$ cat src/rtl/pipeline_hazard_controller.sv
// Stall/flush controller for a 5-stage pipeline: load-use interlock, taken-branch
// flush and data-memory wait handling with a timeout that latches a sticky error.
module pipeline_hazard_controller #(
  parameter int MEM_TIMEOUT = 15,
  parameter int CNT_WIDTH   = 16
) (
  input  logic                 clk,
  input  logic                 reset,
  input  logic [4:0]           id_rs_i,
  input  logic [4:0]           id_rt_i,
  input  logic                 idex_mem_read_i,
  input  logic [4:0]           idex_rt_i,
  input  logic                 branch_taken_i,
  input  logic                 dmem_req_i,
  input  logic                 dmem_ready_i,
  output logic                 pc_enable_o,
  output logic                 ifid_enable_o,
  output logic                 idex_enable_o,
  output logic                 exmem_enable_o,
  output logic                 memwb_enable_o,
  output logic                 ifid_flush_o,
  output logic                 idex_flush_o,
  output logic                 memwb_flush_o,
  output logic [1:0]           state_o,
  output logic [CNT_WIDTH-1:0] stall_count_o,
  output logic                 error_o
);

  localparam int WAIT_W = $clog2(MEM_TIMEOUT + 2);
  localparam logic [WAIT_W-1:0]    WAIT_LIMIT = WAIT_W'(MEM_TIMEOUT);
  localparam logic [CNT_WIDTH-1:0] CNT_MAX    = '1;

  typedef enum logic [1:0] {
    RUN      = 2'd0,
    MEM_WAIT = 2'd2,
    ERROR    = 2'd3
  } state_t;

  state_t                 state_reg, state_next;
  logic [WAIT_W-1:0]      wait_reg, wait_next;
  logic [CNT_WIDTH-1:0]   stall_reg, stall_next;
  logic                   error_reg, error_next;
  logic                   load_use;
  logic                   mem_stall;

  assign load_use = idex_mem_read_i && (idex_rt_i != 5'd0) &&
                    ((idex_rt_i == id_rs_i) || (idex_rt_i == id_rt_i));

  always_comb begin
    state_next = state_reg;
    wait_next  = wait_reg;
    error_next = error_reg;
    mem_stall  = 1'b0;

    case (state_reg)
      RUN: begin
        if (dmem_req_i && !dmem_ready_i) begin
          mem_stall  = 1'b1;
          state_next = MEM_WAIT;
          wait_next  = WAIT_W'(1);
        end
      end
      MEM_WAIT: begin
        if (dmem_ready_i) begin
          state_next = RUN;
          wait_next  = '0;
        end else begin
          mem_stall = 1'b1;
          if (wait_reg >= WAIT_LIMIT) begin
            state_next = ERROR;
            error_next = 1'b1;
          end else begin
            wait_next = wait_reg + 1'b1;
          end
        end
      end
      ERROR:   mem_stall = 1'b1;
      default: state_next = RUN;
    endcase

    pc_enable_o    = 1'b1;
    ifid_enable_o  = 1'b1;
    idex_enable_o  = 1'b1;
    exmem_enable_o = 1'b1;
    memwb_enable_o = 1'b1;
    ifid_flush_o   = 1'b0;
    idex_flush_o   = 1'b0;
    memwb_flush_o  = 1'b0;

    // Memory stall outranks the branch flush, which in turn hides a load-use hit.
    if (reset) begin
      pc_enable_o    = 1'b0;
      ifid_enable_o  = 1'b0;
      idex_enable_o  = 1'b0;
      exmem_enable_o = 1'b0;
      memwb_enable_o = 1'b0;
    end else if (mem_stall) begin
      pc_enable_o    = 1'b0;
      ifid_enable_o  = 1'b0;
      idex_enable_o  = 1'b0;
      exmem_enable_o = 1'b0;
      memwb_enable_o = 1'b0;
      memwb_flush_o  = 1'b1;
    end else if (branch_taken_i) begin
      ifid_flush_o = 1'b1;
      idex_flush_o = 1'b1;
    end else if (load_use) begin
      pc_enable_o   = 1'b0;
      ifid_enable_o = 1'b0;
      idex_flush_o  = 1'b1;
    end

    stall_next = stall_reg;
    if (!reset && !pc_enable_o && (stall_reg != CNT_MAX)) begin
      stall_next = stall_reg + 1'b1;
    end
  end

  always_ff @(posedge clk) begin
    if (reset) begin
      state_reg <= RUN;
      wait_reg  <= '0;
      stall_reg <= '0;
      error_reg <= 1'b0;
    end else begin
      state_reg <= state_next;
      wait_reg  <= wait_next;
      stall_reg <= stall_next;
      error_reg <= error_next;
    end
  end

  assign state_o       = state_reg;
  assign stall_count_o = stall_reg;
  assign error_o       = error_reg;

endmodule

$ cat config.mk
export PLATFORM = ihp-sg13g2
export DESIGN_NAME = pipeline_hazard_controller
export DESIGN_NICKNAME = d
export VERILOG_FILES = /design/src/rtl/pipeline_hazard_controller.sv
export SDC_FILE = /design/constraint.sdc
export NUM_CORES = 1
export LEC_CHECK = 0
export BUFFER_PORTS_ARGS = -buffer_cell sg13g2_buf_1
export CAP_MARGIN = 20
export CORE_UTILIZATION = 30
export CTS_CLUSTER_DIAMETER = 150
export CTS_CLUSTER_SIZE = 6
export DETAILED_ROUTE_END_ITERATION = 10
export GPL_TIMING_DRIVEN = 0
export PLACE_DENSITY = 0.54
export REMOVE_ABC_BUFFERS = 1
export SYNTH_ARGS = -nofsm -noshare
export SYNTH_HDL_FRONTEND = slang
export SYNTH_SLANG_ARGS = --single-unit
export TNS_END_PERCENT = 50
$ cat constraint.sdc
create_clock -name clk -period 2.3 [get_ports clk]
set_input_delay 0.23 -clock clk [delete_from_list [all_inputs] [get_ports clk]]
set_output_delay 0.23 -clock clk [all_outputs]
set_load 0.02 [all_outputs]
[Word level (Yosys, flattened, before mapping)]
Index checks and enable logic that the tools add are counted.
Cells by class
  $add $sub $neg: 2
  multiply operators: 0
  div/mod/pow operators: 0
  $lt $le $gt $ge: 1
  equality and inequality tests: 8
  shifts and indexed selects: 0
  muxes and demuxes: 26
  bitwise logic cells: 2
  reductions and logical operators: 15
Operator list (count)
  $mux W1: 17
  $add A16 B1 Y16 const B: 1
  $ne A16 B16 Y1 const B: 1
  $mux W5: 3
  $eq A5 B5 Y1: 2
  $pmux W5 S2: 1
  $reduce_and A3 Y1: 3
  $mux W2: 3
  $ne A3 B3 Y1 const B: 2
  $pmux W2 S3: 1
  $add A5 B1 Y5 const B: 1
  $ge A5 B4 Y1 const B: 1
  $logic_and A1 B1 Y1: 5
  $reduce_bool A5 Y1: 1
  $eq A2 B2 Y1 const B: 2
  $logic_not A1 Y1: 3
  $pmux W1 S3: 1
  $logic_not A2 Y1: 1
  $ne A2 B2 Y1 const B: 1
  $not A1 Y1: 2
  $reduce_bool A2 Y1: 1
  $logic_or A1 B1 Y1: 1
Word-level totals
  register bits after elaboration: 24
  bits in latches: 0
  bits in writable memories: 0
  memory bits (read-only): 0
  input port bits: 21
  output and inout bits: 27
  logic and storage cells: 58
  memories kept: 0

[Longest topological paths before layout]
Gate-level depths: netlist of run 1.
  word-level depth: 10
  depth in mapped cells: 8
  mapped depth without buffers: 6

[Worst setup path before layout of run 1]
OpenSTA, ideal clock, no wires.
  path type: register -> output
  start point: reg state_reg[0] (netlist: state_o[0])
  end point: out pc_enable_o
  arrival: 1.144 ns
  required time: 2.070 ns
  path slack: 0.926 ns
  cell stages (with the launch flop): 9
  buffers on the path: 3
  cells stage by stage: dfrbpq_1 -> nor2b_1 -> o21ai_1 -> nor2b_2 -> o21ai_1 -> buf_4 -> buf_8 -> inv_1 -> buf_1
Between the ends
  word-level cells in the longest chain between the ends: 4
  elaborated cells on any way between the ends: 6
  those cells by class: eq/ne: 2; mux: 3; reduce/logical: 1
Ends and longest elaborated chain
  from (decl): RTL line 39  | state_t state_reg, state_next;
  from (signal assigned): RTL line 126  | state_reg <= state_next;
  $eq A2 B2 Y1 / $logic_not A2 Y1 (equally long branches): RTL line 55  | case (state_reg)
  $pmux W1 S3 *: RTL line 55
  $mux W1 * (2 in series)
  to (decl): RTL line 16  | output logic pc_enable_o,
Mark *: on every way between the ends. The rest lies on a longest branch, timed or not.

[Final worst setup path of run 1]
  start point: reg state_reg[0] (netlist: state_o[0])
  end point: out pc_enable_o
Between the ends
  word-level cells in the longest chain between the ends: 4
  elaborated cells on any way between the ends: 6
  those cells by class: eq/ne: 2; mux: 3; reduce/logical: 1
Ends and longest elaborated chain
  $eq A2 B2 Y1 / $logic_not A2 Y1 (equally long branches): RTL line 55
  $pmux W1 S3 *: RTL line 55
  $mux W1 *: RTL line 97  | end else if (mem_stall) begin
  $mux W1 *: RTL line 91  | if (reset) begin
Marked as above.

==> metrics.log, run 1 <==
[metrics] status: complete, no violations
[metrics] remaining global-route overflow: 0
[metrics] router iterations before antenna repair: 4
[metrics] post-cts sizing count: 0
[metrics] number of maximum-capacitance violations: 0
[metrics] DIE AREA: between 15000 and 20000 µm²
[metrics] Global Route Metal3 Usage: about 7.5%
[metrics] category of the worst setup path capture point: primary output
[metrics] DR DRC count: 0
[metrics] worst-case clock skew: 4.66 ps
[metrics] DR WL/cell: between 15 and 20 µm
[metrics] combined global-route utilization of all metal layers: roughly 4.4%
[metrics] register area share after synthesis: a little over two fifths
[metrics] HP Class: reg -> reg
[metrics] final setup vio count: 0
[metrics] Global Route Metal4 Usage: 0%
[metrics] worst hold start: error_o
[metrics] sink count of the clock tree: 24
[metrics] setup_tns: 0 ps
[metrics] final cell count without fillers: approximately 260
[metrics] sequence of cells on the critical path: nor2b_1 > o21ai_1 > nor2b_2 > o21ai_1 > buf_1 > buf_1 > inv_1 > buf_1
[metrics] average cell area after synthesis: roughly 15 µm²
[metrics] number of inserted diodes: 0
[metrics] count of hold buffers inserted by post-cts repair: 0
[metrics] vertical die dimension: between 100 and 150 µm
[metrics] kind of critical path: reg -> out
[metrics] via count of the first global-routing pass: 1432
[metrics] commonest register cell after synthesis: sg13g2_dfrbpq_1
[metrics] TritonCTS clock tree: done
[metrics] tapcell count: 0
[metrics] Distinct cells, synth: 30
[metrics] cell at the root of the clock tree: sg13g2_buf_4
[metrics] Post CTS Setup Buffer Count: 0
[metrics] insertion delay to the later sink of the worst-skew pair: around 190 ps
[metrics] number of buffers created by CTS: 5
[metrics] layer with the highest usage: Metal2
[metrics] slew at the pin closest to its max-slew limit: 205 ps
[metrics] fillers: just over 600
[metrics] Largest register FFs: 16
[metrics] most common cell type on the critical path: sg13g2_buf_1
[metrics] Critical Path Fanout Max: 8
[metrics] antenna violations before repair: 0
[metrics] number of nets with antenna violations after routing: 0
[metrics] starting density of the core: a little under a third
[metrics] Crit path largest cell delay: 240 ps
[metrics] P&R area growth vs syn: 19.2%
[metrics] CTS H-tree lvls: 2
[metrics] synthesis-stage register bit count: 24
[metrics] category of cells accounting for the largest share of critical-path delay: buffers and inverters
[metrics] first-pass GRT wire length: 8590 µm
[metrics] startpoint of the worst register-to-register path: state_o[0]
[metrics] Layout Nets: between 200 and 300
[metrics] leakage power: roughly 360 nW
[metrics] cell area after synthesis: 2810 µm²
[metrics] Critical Path Start: state_o[0]
[metrics] setup repair after global routing missed its margin: no
[metrics] DRC marker count from the first detailed-route iteration: 72
[metrics] weighted congestion reported at the end of routability-driven placement: roughly 0.58
[metrics] minimum clock period after layout: approximately 1600 ps
[metrics] Via density: approximately 5.3
[metrics] overall die width: 132 µm
[metrics] largest net degree at the start of global routing: 9
[metrics] CP startpoint kind: flip-flop
[metrics] slowest library cell on the worst path: sg13g2_dfrbpq_1
[metrics] max-fanout violation count: 0
[metrics] buffer levels on the longest clock path: 2
[metrics] relative slew slack: between 90 and 100%
[metrics] core area: between 9000 and 10000 µm²
[metrics] cell count after synthesis: 189
[metrics] number of hold-slack violations in the final timing report: 0
[metrics] data arrival time of the worst path: roughly 1400 ps
[metrics] proportion of layout cells with a drive suffix above 1: under 10%
[metrics] final count of pins violating max slew: 0
[metrics] Power per Cell Area: between 200 and 250 nW/µm²
[metrics] Metal2 global-route usage: 10.3%
[metrics] Buffers & Inverters on Critical Path: 4
[metrics] count of port buffers added during placement: 47
[metrics] DP Wirelength: about 4300 µm
[metrics] Placed Instances: around 260
[metrics] Yosys warnings: 1
[metrics] required time of the critical path: a little over 2000 ps
[metrics] Fmax: around 610 MHz
[metrics] total via count after detailed routing: 1395
[metrics] standard-cell rows: 25
[metrics] part of the cycle the worst path needs: about 71%
[metrics] total routed wirelength: about 5300 µm
[metrics] CTS clk-pin slew, worst paths: 40 ps
[metrics] number of top-level pins: 48
[metrics] maximum vdd drop: between 2000 and 2500 µV
-- path summary, 6_finish.rpt --
check                                   endpoint  cells past startpoint  slack [ps]
worst max-delay path                 pc_enable_o                      8         660
worst min-delay path                     error_o                      2         300
worst max register to register  stall_count_o[2]                      8         910
worst min register to register           error_o                      2         300
-- synth_stat cells, drive strengths merged (7+ instances only) --
| cell | count | area share (%) |
|---|---|---|
| dfrbpq | 24 | 42 |
| nor2 | 21 | 5.7 |
| inv | 17 | 3.3 |
| a21oi | 14 | 4.5 |
| nand3 | 14 | 4.5 |
| nor2b | 13 | 4.3 |
| buf | 11 | 4.3 |
| xor2 | 10 | 5.2 |
| nand4 | 9 | 3.5 |
| o21ai | 9 | 2.9 |
| mux2 | 7 | 4.5 |
| nor3 | 7 | 3.0 |
-- report_power, final --
group | internal, mW | total, mW | switching (mW)
Sequential | 0.570 | 0.576 | 0.00605
Combinational | 0.0314 | 0.0798 | 0.0483
Clock | 0.0803 | 0.172 | 0.0915
-- through the flow --
| step | setup WS [ps] | util [%] | power, mW | hold WS [ps] | instance area [µm²] |
|---|---|---|---|---|---|
| floorplan | 537 | - | 0.628 | 265 | 2860 |
| detailed placement | 737 | 36.0 | 0.664 | 290 | 3280 |
| finish | 662 | 36.8 | 0.828 | 297 | 3350 |
| global placement | 203 | 35.1 | 0.659 | 284 | 3200 |
| CTS | 602 | 36.8 | 0.840 | 304 | 3350 |
| global route | 472 | 36.8 | 0.864 | 315 | 3350 |
-- routing by layer --
metal | part of all wire (%) | routed length [µm] | up-vias
Metal2 | 50 | 2610 | 591
Metal5 | 0 | 0 | -
Metal4 | 1.8 | 95 | 0
Metal3 | 49 | 2560 | 19
Metal1 | - | - | 785
-- final cells by class --
| type | count | area, µm² | area share (%) |
|---|---|---|---|
| repair buffers | 58 | 421 | 12.5 |
| tie cells | 24 | 174 | 5.19 |
| multi-input cells | 136 | 1420 | 42.3 |
| clock buffers | 5 | 72.6 | 2.16 |
| inverters | 17 | 92.5 | 2.76 |
| flip-flops and latches | 24 | 1180 | 35.0 |
-- cells in the final DEF, fill, tap and decap left out, drive strengths merged --
master	Yosys	final
nand2	6	6
o21ai	9	9
a21o	6	6
or4	1	1
nand3	14	14
nor2b	13	13
nor2	21	21
xor2	10	10
or3	1	1
mux2	7	7
tiehi	1	24
and2	6	6
dfrbpq	24	24
and3	1	1
nand4	9	9
a22oi	1	1
buf	11	63
a221oi	2	2
or2	1	1
nand2b	4	4
nor3	7	7
inv	17	17
a21oi	14	14
and4	3	3
-- kinds of logic after synthesis --
kind of cell / Yosys count / share of synthesized area (%)
AO/OA/AOI/OAI: 32 / 11.5
XOR/XNOR: 10 / 5.16
buffers and inverters: 28 / 7.54
flip-flops: 24 / 41.8
multiplexers: 7 / 4.51
other: 1 / 0.258
AND/OR/NAND/NOR: 87 / 29.2
-- worst min-delay path, delay by kind of cell (launching register included) --
kind	cells	cell delay (ps)
buffers and inverters	1	30
DFF	1	180
AOI/OAI and AO/OA	1	50
Power figures use the tool's default switching activity.
==> inputs of run 2 (changes only) <==
--- a/config.mk
+++ b/config.mk
@@ -5,6 +5,7 @@
 export SDC_FILE = /design/constraint.sdc
 export NUM_CORES = 1
 export LEC_CHECK = 0
+export ABC_AREA = 1
 export BUFFER_PORTS_ARGS = -buffer_cell sg13g2_buf_1
 export CAP_MARGIN = 20
 export CORE_UTILIZATION = 30
@@ -12,7 +13,7 @@
 export CTS_CLUSTER_SIZE = 6
 export DETAILED_ROUTE_END_ITERATION = 10
 export GPL_TIMING_DRIVEN = 0
-export PLACE_DENSITY = 0.54
+export PLACE_DENSITY = 0.56
 export REMOVE_ABC_BUFFERS = 1
 export SYNTH_ARGS = -nofsm -noshare
 export SYNTH_HDL_FRONTEND = slang
==> constraint.sdc (replaced) <==
create_clock -name clk -period 1.4 [get_ports clk]
set_input_delay 0.14 -clock clk [delete_from_list [all_inputs] [get_ports clk]]
set_output_delay 0.14 -clock clk [all_outputs]
set_load 0.02 [all_outputs]
==> run 2 against run 1 <==
Compared with the run above: the flow now finishes with violations (negative setup slack); synthesized area fell by 5.0%; sequential power grew 64%; sequential share of layout area shrank 1.3 points; flip-flop and latch count unchanged; die area decreased by 3.7%; total power grew 66%; clock power up 69%; final cell count rose by 11%; largest cell class unchanged; highest routed layer unchanged.
==> metrics.log, run 2 <==
[metrics] Placed Instances: 259 (unchanged)
[metrics] number of hold-slack violations in the final timing report: 0 (unchanged)
[metrics] relative slew slack: 91.9% (about the same)
[metrics] Critical Path Start: stall_count_o[0]
[metrics] worst hold start: reset
[metrics] average cell area after synthesis: 14.1 µm² (-5.5%)
[metrics] DP Wirelength: 4150 µm (-3.4%)
[metrics] final cell count without fillers: 293 (+11%)
[metrics] fillers: 559 (-10%)
[metrics] top area cells in the synthesized netlist: sg13g2_dfrbpq_1 44%, sg13g2_nand2_1 9.2%, sg13g2_a21oi_1 7.5%
[metrics] Via density: 4.82 (-8.9%)
[metrics] combinational cell fraction of total power: 10.3% (+0.7 points)
[metrics] required time of the critical path: 1470 ps (-600 ps)
[metrics] Worst Hold Path EP: stall_count_o[11]
[metrics] via count of the first global-routing pass: 1484 (+3.6%)
[metrics] starting density of the core: 31.3% (+0.45 points)
[metrics] first-pass GRT wire length: 8690 µm (+1.2%)
[metrics] commonest register cell after synthesis: sg13g2_dfrbpq_1
[metrics] proportion of netlist area held by the largest area contributor: 44.0% (+2.2 points)
[metrics] Largest register FFs: 16 (unchanged)
[metrics] Power per Cell Area: 392 nW/µm² (+59%)
[metrics] most used cells in the layout excluding fill and tap cells: 76 x sg13g2_buf_1, 27 x sg13g2_nand2_1, 24 x sg13g2_tiehi, 21 x sg13g2_inv_1, 20 x sg13g2_a21oi_1
[metrics] DIE AREA: 16700 µm² (-3.7%)
[metrics] weighted congestion reported at the end of routability-driven placement: 0.575 (-0.81%)
[metrics] TritonCTS clock tree: done
[metrics] DR WL/cell: 18.9 µm (-5.5%)
[metrics] count of port buffers added during placement: 47 (unchanged)
[metrics] area of placed instances: 3110 µm² (-5.3%)
[metrics] Distinct cells, synth: 27 (-10%)
[metrics] largest net degree at the start of global routing: 9 (unchanged)
[metrics] category of the worst setup path capture point: flip-flop
[metrics] synthesis-stage register bit count: 24 (unchanged)
[metrics] number of inserted diodes: 0 (unchanged)
[metrics] status: finished, violations left
[metrics] largest family of logic cells by synthesized area: simple AND/OR/NAND/NOR gates
[metrics] R2R Path End: stall_count_o[12]
[metrics] proportion of layout cells with a drive suffix above 1: 15.4% (+10 points)
[metrics] cell at the root of the clock tree: sg13g2_buf_4
[metrics] CTS clk-pin slew, worst paths: 50 ps (about the same)
[metrics] antenna violations before repair: 0 (unchanged)
[metrics] final instance area: 3510 µm² (+4.7%)
[metrics] post-synth top area cell: sg13g2_dfrbpq_1
[metrics] switching power of the nets: 0.254 mW (+74%)
[metrics] total routed wirelength: 5530 µm (+4.9%)
[metrics] sink count of the clock tree: 24 (unchanged)
[metrics] vertical die dimension: 129 µm (-1.9%)
[metrics] Register-to-Register Path Depth: 13 (+5)
[metrics] reg-to-reg setup timing slack: -120 ps (-1030 ps)
[metrics] Fmax: approximately 660 MHz
[metrics] startpoint of the worst register-to-register path: stall_count_o[0]
[metrics] fraction of the mapped netlist area in compound gates: 10.7% (-0.82 points)
[metrics] leakage power: 321 nW (-11%)
[metrics] post-synthesis share of cell area spent on and, or, nand and nor gates: 28.8% (-0.42 points)
[metrics] cell with the most instances after synthesis: sg13g2_nand2_1
[metrics] violations in the final reports: negative setup slack
[metrics] final setup vio count: 16 (+16)
[metrics] slew at the pin closest to its max-slew limit: 204 ps (-1.12 ps)
[metrics] post-route worst setup slack: -119 ps (-781 ps)
[metrics] most frequent standard cell in the layout excluding fill and tap cells: sg13g2_buf_1
[metrics] remaining global-route overflow: 0 (unchanged)
[metrics] worst-case clock skew: 4.68 ps (+0.0249 ps)
[metrics] data arrival time of the worst path: 1590 ps (+180 ps)
[metrics] part of the cycle the worst path needs: 109%
[metrics] combined global-route utilization of all metal layers: 4.72% (+0.33 points)
[metrics] setup repair after global routing missed its margin: yes
[metrics] P&R area growth vs syn: 31.4%
[metrics] CP startpoint kind: flip-flop
[metrics] Yosys warnings: 1 (unchanged)
[metrics] most common library cells after synthesis: 34 x sg13g2_nand2_1, 24 x sg13g2_dfrbpq_1, 24 x sg13g2_inv_1
[metrics] share of the synthesized netlist area taken by xor and xnor gates: 6.52% (+1.4 points)
[metrics] core area: 8530 µm² (-6.4%)
[metrics] kind of critical path: reg -> reg
[metrics] number of nets with antenna violations after routing: 0 (unchanged)
[metrics] number of maximum-capacitance violations: 0 (unchanged)
[metrics] register area share after synthesis: 44.0% (+2.2 points)
[metrics] Layout Nets: 316 (+10%)
[metrics] final count of pins violating max slew: 0 (unchanged)
[metrics] maximum vdd drop: 1900 µV (-8.7%)
[metrics] mux cell area share after synthesis: 0% (-4.5 points)
[metrics] Critical Path Fanout Max: 5 (-3)
[metrics] HP Class: in -> reg
[metrics] design internal power: 1.12 mW (+65%)
[metrics] tapcell count: 0 (unchanged)
[metrics] number of buffers created by CTS: 5 (unchanged)
[metrics] Clk pwr share: 21.1% (+0.3 points)
[metrics] register area: 1180 µm² (+0.77%)
[metrics] DR DRC count: 0 (unchanged)
[metrics] total via count after detailed routing: 1411 (+1.1%)
[metrics] router iterations before antenna repair: 4 (unchanged)
[metrics] standard-cell rows: 24 (-4.0%)
[metrics] setup_tns: -1550 ps (-1550 ps)
[metrics] max-fanout violation count: 0 (unchanged)
[metrics] overall die width: 129 µm (-1.9%)
[metrics] switching power share of the total: 18.4% (+0.81 points)
[metrics] CTS H-tree lvls: 2 (unchanged)
[metrics] insertion delay to the later sink of the worst-skew pair: 200 ps (about the same)
[metrics] cell count after synthesis: 190 (+0.53%)
[metrics] DRC marker count from the first detailed-route iteration: 52 (-28%)
[metrics] cell area after synthesis: 2670 µm² (-5.0%)
[metrics] buffer levels on the longest clock path: 2 (unchanged)
[metrics] minimum clock period after layout: between 1500 and 2000 ps
[metrics] number of top-level pins: 48 (unchanged)
[metrics] Hold Path Stages: 3 (+1)
[metrics] footprint of the multi-input gates: 1280 µm² (-9.8%)
[metrics] Flop pwr share: 68.6% (-1.0 points)
## run 2: changes by cell type after synthesis, moves of 6 or more
cell,change
sg13g2_nand4_1,-7
sg13g2_xnor2_1,+8
sg13g2_nand2_1,+29
sg13g2_a21o_1,-6
sg13g2_a21oi_1,+8
sg13g2_inv_1,+7
sg13g2_mux2_1,-7
sg13g2_xor2_1,-6
## run 2: metal layers
metal	wire length, µm	GRT usage (%)
Metal2	2970	11.4
Metal3	2530	7.89
Metal5	0	0
Metal4	29	0
## run 2: through the flow
step	worst slack, ps	power, mW	hold WS [ps]	util, %
global placement	-662	1.08	277	35.8
detailed placement	-486	1.09	277	36.4
floorplan	-344	1.04	193	-
CTS	-206	1.38	211	40.3
finish	-119	1.38	228	41.2
global route	-240	1.43	233	41.2
## run 2: worst max-delay path by stage
| stage | cells past startpoint | endpoint |
|---|---|---|
| floorplan | 10 | stall_count_o[3] |
| global placement | 10 | stall_count_o[13] |
| detailed placement | 12 | stall_count_o[3] |
| CTS | 12 | stall_count_o[13] |
| global route | 13 | stall_count_o[7] |
| finish | 13 | stall_count_o[12] |
## run 2: kinds of logic (layout without fill, tap and decap cells)
group                     count (synthesis)  in the layout
buffers and inverters                    33            113
DFF                                      24             24
xor gates and xnor gates                 12             12
and+or+nand+nor                          90             90
other                                     1             24
AOI/OAI and AO/OA                        30             30
## run 2: power by group through the flow
| stage | logic (mW) | clock network (mW) | registers, mW |
|---|---|---|---|
| after detailed placement | 0.131 | 0 | 0.959 |
| final | 0.142 | 0.290 | 0.946 |
| after global placement | 0.125 | 0 | 0.959 |
| after global routing | 0.160 | 0.327 | 0.945 |
| after CTS | 0.138 | 0.300 | 0.945 |
| after floorplan | 0.0739 | 0 | 0.962 |
## run 2: what timing repair did
item | in CTS | in global routing
hold buffers | 0 | 0
gates cloned | 0 | 0
pin swaps | 11 | 12
setup endpoints to repair | 16 | 18
setup buffers | 38 | 6
resized for setup | 12 | 19
## run 2: final cells by class
class	count	share of cell area (%)
Clock buffer	5	2.07
Inverter	25	4.18
Multi-Input combinational cell	132	36.4
Sequential cell	24	33.7
Tie cell	24	4.96
Timing Repair Buffer	83	18.6
## run 2: worst max-delay path, cell delays in order, from the launching register on
cell             delay (ps)
sg13g2_dfrbpq_2         200
sg13g2_nand2_2           50
sg13g2_nor3_2           110
sg13g2_nand4_1          110
sg13g2_buf_2            110
sg13g2_nor3_2            80
sg13g2_nand3_1          120
sg13g2_nor3_2           100
sg13g2_nand3_1          120
sg13g2_buf_2            120
sg13g2_buf_8             80
sg13g2_nand2_2           60
sg13g2_nand2_2           60
sg13g2_a21oi_2           70
==> inputs of run 3 (changes only) <==
--- a/config.mk
+++ b/config.mk
@@ -5,7 +5,6 @@
 export SDC_FILE = /design/constraint.sdc
 export NUM_CORES = 1
 export LEC_CHECK = 0
-export ABC_AREA = 1
 export BUFFER_PORTS_ARGS = -buffer_cell sg13g2_buf_1
 export CAP_MARGIN = 20
 export CORE_UTILIZATION = 30
==> run 3 against run 2 <==
Compared with the run above: the run now ends clean; critical path depth fell by 5; clock power about the same; non-clock buffer count is 23 lower; highest routed layer unchanged; largest power group unchanged; register-to-register slack better by 280 ps.
==> metrics.log, run 3 (synthesized netlist as in run 1, its figures left out) <==
[metrics] DR DRC count: 0 (unchanged)
[metrics] leakage power: 364 nW (+13%)
[metrics] Largest register FFs: 16 (unchanged)
[metrics] area of placed instances: 3280 µm² (+5.5%)
[metrics] max-fanout violation count: 0 (unchanged)
[metrics] DR WL/cell: 20.3 µm (+7.8%)
[metrics] number of nets with antenna violations after routing: 0 (unchanged)
[metrics] sink count of the clock tree: 24 (unchanged)
[metrics] number of top-level pins: 48 (unchanged)
[metrics] CP startpoint kind: flip-flop
[metrics] most frequent standard cell in the layout excluding fill and tap cells: sg13g2_buf_1
[metrics] CTS clk-pin slew, worst paths: 50 ps (about the same)
[metrics] HP Class: in -> reg
[metrics] Crit path largest cell delay: 220 ps (+20 ps)
[metrics] final count of pins violating max slew: 0 (unchanged)
[metrics] maximum vdd drop: 2160 µV (+13%)
[metrics] category of the worst setup path capture point: primary output
[metrics] Register-to-Register Path Depth: 8 (-5)
[metrics] startpoint of the worst register-to-register path: state_o[0]
[metrics] starting density of the core: 30.9% (-0.45 points)
[metrics] tapcell count: 0 (unchanged)
[metrics] most used cells in the layout excluding fill and tap cells: 58 x sg13g2_buf_1, 24 x sg13g2_tiehi, 22 x sg13g2_dfrbpq_1, 19 x sg13g2_nor2_1, 17 x sg13g2_inv_1
[metrics] CTS H-tree lvls: 2 (unchanged)
[metrics] data arrival time of the worst path: 1150 ps (-440 ps)
[metrics] final instance area: 3380 µm² (-3.7%)
[metrics] worst-case clock skew: 6.58 ps (+1.89 ps)
[metrics] number of buffers created by CTS: 5 (unchanged)
[metrics] proportion of layout cells with a drive suffix above 1: 6.39% (-9.0 points)
[metrics] insertion delay to the later sink of the worst-skew pair: 200 ps (about the same)
[metrics] setup_tns: 0 ps (+1550 ps)
[metrics] Hold Path Stages: 3 (unchanged)
[metrics] DIE AREA: 17400 µm² (+3.8%)
[metrics] total routed wirelength: 5410 µm (-2.1%)
[metrics] kind of critical path: reg -> out
[metrics] combined global-route utilization of all metal layers: 4.49% (-0.22 points)
[metrics] total via count after detailed routing: 1396 (-1.1%)
[metrics] standard-cell rows: 25 (+4.2%)
[metrics] R2R Path End: stall_count_o[2]
[metrics] minimum clock period after layout: 1290 ps (-229 ps)
[metrics] buffer levels on the longest clock path: 2 (unchanged)
[metrics] reg-to-reg setup timing slack: 160 ps (+280 ps)
[metrics] count of hold buffers inserted by post-cts repair: 0 (unchanged)
[metrics] Via density: 5.25 (+9.0%)
[metrics] number of hold-slack violations in the final timing report: 0 (unchanged)
[metrics] Placed Instances: 259 (unchanged)
[metrics] most common cell type on the critical path: sg13g2_o21ai_1
[metrics] cell at the root of the clock tree: sg13g2_buf_4
[metrics] relative slew slack: 91.3% (-0.60 points)
[metrics] number of maximum-capacitance violations: 0 (unchanged)
[metrics] first-pass GRT wire length: 8820 µm (+1.5%)
[metrics] status: complete, no violations
[metrics] overall die width: 132 µm (+1.9%)
[metrics] sequence of cells on the critical path: nor2b_1 > o21ai_1 > nor2b_2 > o21ai_1 > buf_2 > buf_4 > inv_1 > buf_1
[metrics] P&R area growth vs syn: 20.2%
[metrics] number of inserted diodes: 0 (unchanged)
[metrics] worst hold margin: 232 ps (+4.06 ps)
[metrics] Worst Hold Path EP: wait_reg[1]
[metrics] required time of the critical path: 1260 ps (-210 ps)
[metrics] final cell count without fillers: 266 (-9.2%)
[metrics] TritonCTS clock tree: done
[metrics] DRC marker count from the first detailed-route iteration: 47 (-9.6%)
[metrics] final setup vio count: 0 (-16)
[metrics] setup repair after global routing missed its margin: yes
[metrics] router iterations before antenna repair: 3 (-1)
[metrics] remaining global-route overflow: 0 (unchanged)
[metrics] antenna violations before repair: 0 (unchanged)
[metrics] slowest library cell on the worst path: sg13g2_dfrbpq_2
[metrics] core area: 9120 µm² (+6.8%)
[metrics] DP Wirelength: 4400 µm (+6.0%)
[metrics] Critical Path Fanout Max: 8 (+3)
[metrics] count of port buffers added during placement: 47 (unchanged)
[metrics] worst hold start: reset
[metrics] vertical die dimension: 132 µm (+1.9%)
[metrics] Layout Nets: 289 (-8.5%)
[metrics] footprint of the multi-input gates: 1420 µm² (+11%)
[metrics] slew at the pin closest to its max-slew limit: 219 ps (+14.9 ps)
[metrics] Fmax: 775 MHz (+18%)
[metrics] weighted congestion reported at the end of routability-driven placement: 0.554 (-3.6%)
[metrics] via count of the first global-routing pass: 1430 (-3.6%)
[metrics] register area: 1180 µm² (-0.46%)
[metrics] part of the cycle the worst path needs: 92.2% (-16 points)
[metrics] fillers: 611 (+9.3%)
[metrics] Power per Cell Area: 405 nW/µm² (+3.2%)
[metrics] largest net degree at the start of global routing: 9 (unchanged)
-- run 3: worst max-delay path: cells and delay by family, from the launching register on --
| family | cells | cell delay (ps) |
|---|---|---|
| AO/OA/AOI/OAI | 2 | 180 |
| buffers and inverters | 4 | 360 |
| flip-flops | 1 | 220 |
| AND/OR/NAND/NOR | 2 | 190 |
-- run 3: final cells by class --
type	count	area share, %
clock buffer	5	2.15
inverter	17	2.74
multi-input combinational	136	42.0
sequential	24	34.9
tie	24	5.15
timing repair buffer	60	13.1
-- run 3: repair_timing --
| action | in CTS | in global routing |
|---|---|---|
| pin swaps | 1 | 1 |
| setup endpoints to repair | 5 | 4 |
| gates resized for setup | 2 | 3 |
| gates cloned | 0 | 0 |
| setup buffers | 2 | 0 |
-- run 3: routing by layer --
layer   track usage, %  wire length, µm  vias to the layer above
Metal5               0                0                        -
Metal3            7.24             2540                        6
Metal2            11.2             2850                      597
Metal4               0               11                        0
Metal1               -                -                      793
-- run 3: power by group --
group / switching (mW) / internal, mW / total (mW)
Combinational: 0.0820 / 0.0545 / 0.137
Sequential: 0.00924 / 0.937 / 0.946
Clock: 0.154 / 0.132 / 0.287
-- run 3: metrics by stage --
| step | worst slack [ps] | total power, mW | util, % |
|---|---|---|---|
| finish | 110 | 1.37 | 37.1 |
| global placement | -642 | 1.08 | 35.1 |
| global route | -19.7 | 1.43 | 37.1 |
| CTS | 5.44 | 1.38 | 37.0 |
| floorplan | -273 | 1.03 | - |
| detailed placement | -51.6 | 1.09 | 36.0 |
-- run 3: worst max path at each step --
stage / startpoint / endpoint / slack, ps / cells past startpoint
finish: state_o[0] / pc_enable_o / 110 / 8
global route: state_o[0] / pc_enable_o / -20 / 8
floorplan: state_o[0] / ifid_enable_o / -270 / 5
global placement: idex_rt_i[0] / stall_count_o[5] / -640 / 7
CTS: state_o[0] / pc_enable_o / 5 / 8
detailed placement: idex_rt_i[4] / stall_count_o[11] / -50 / 9
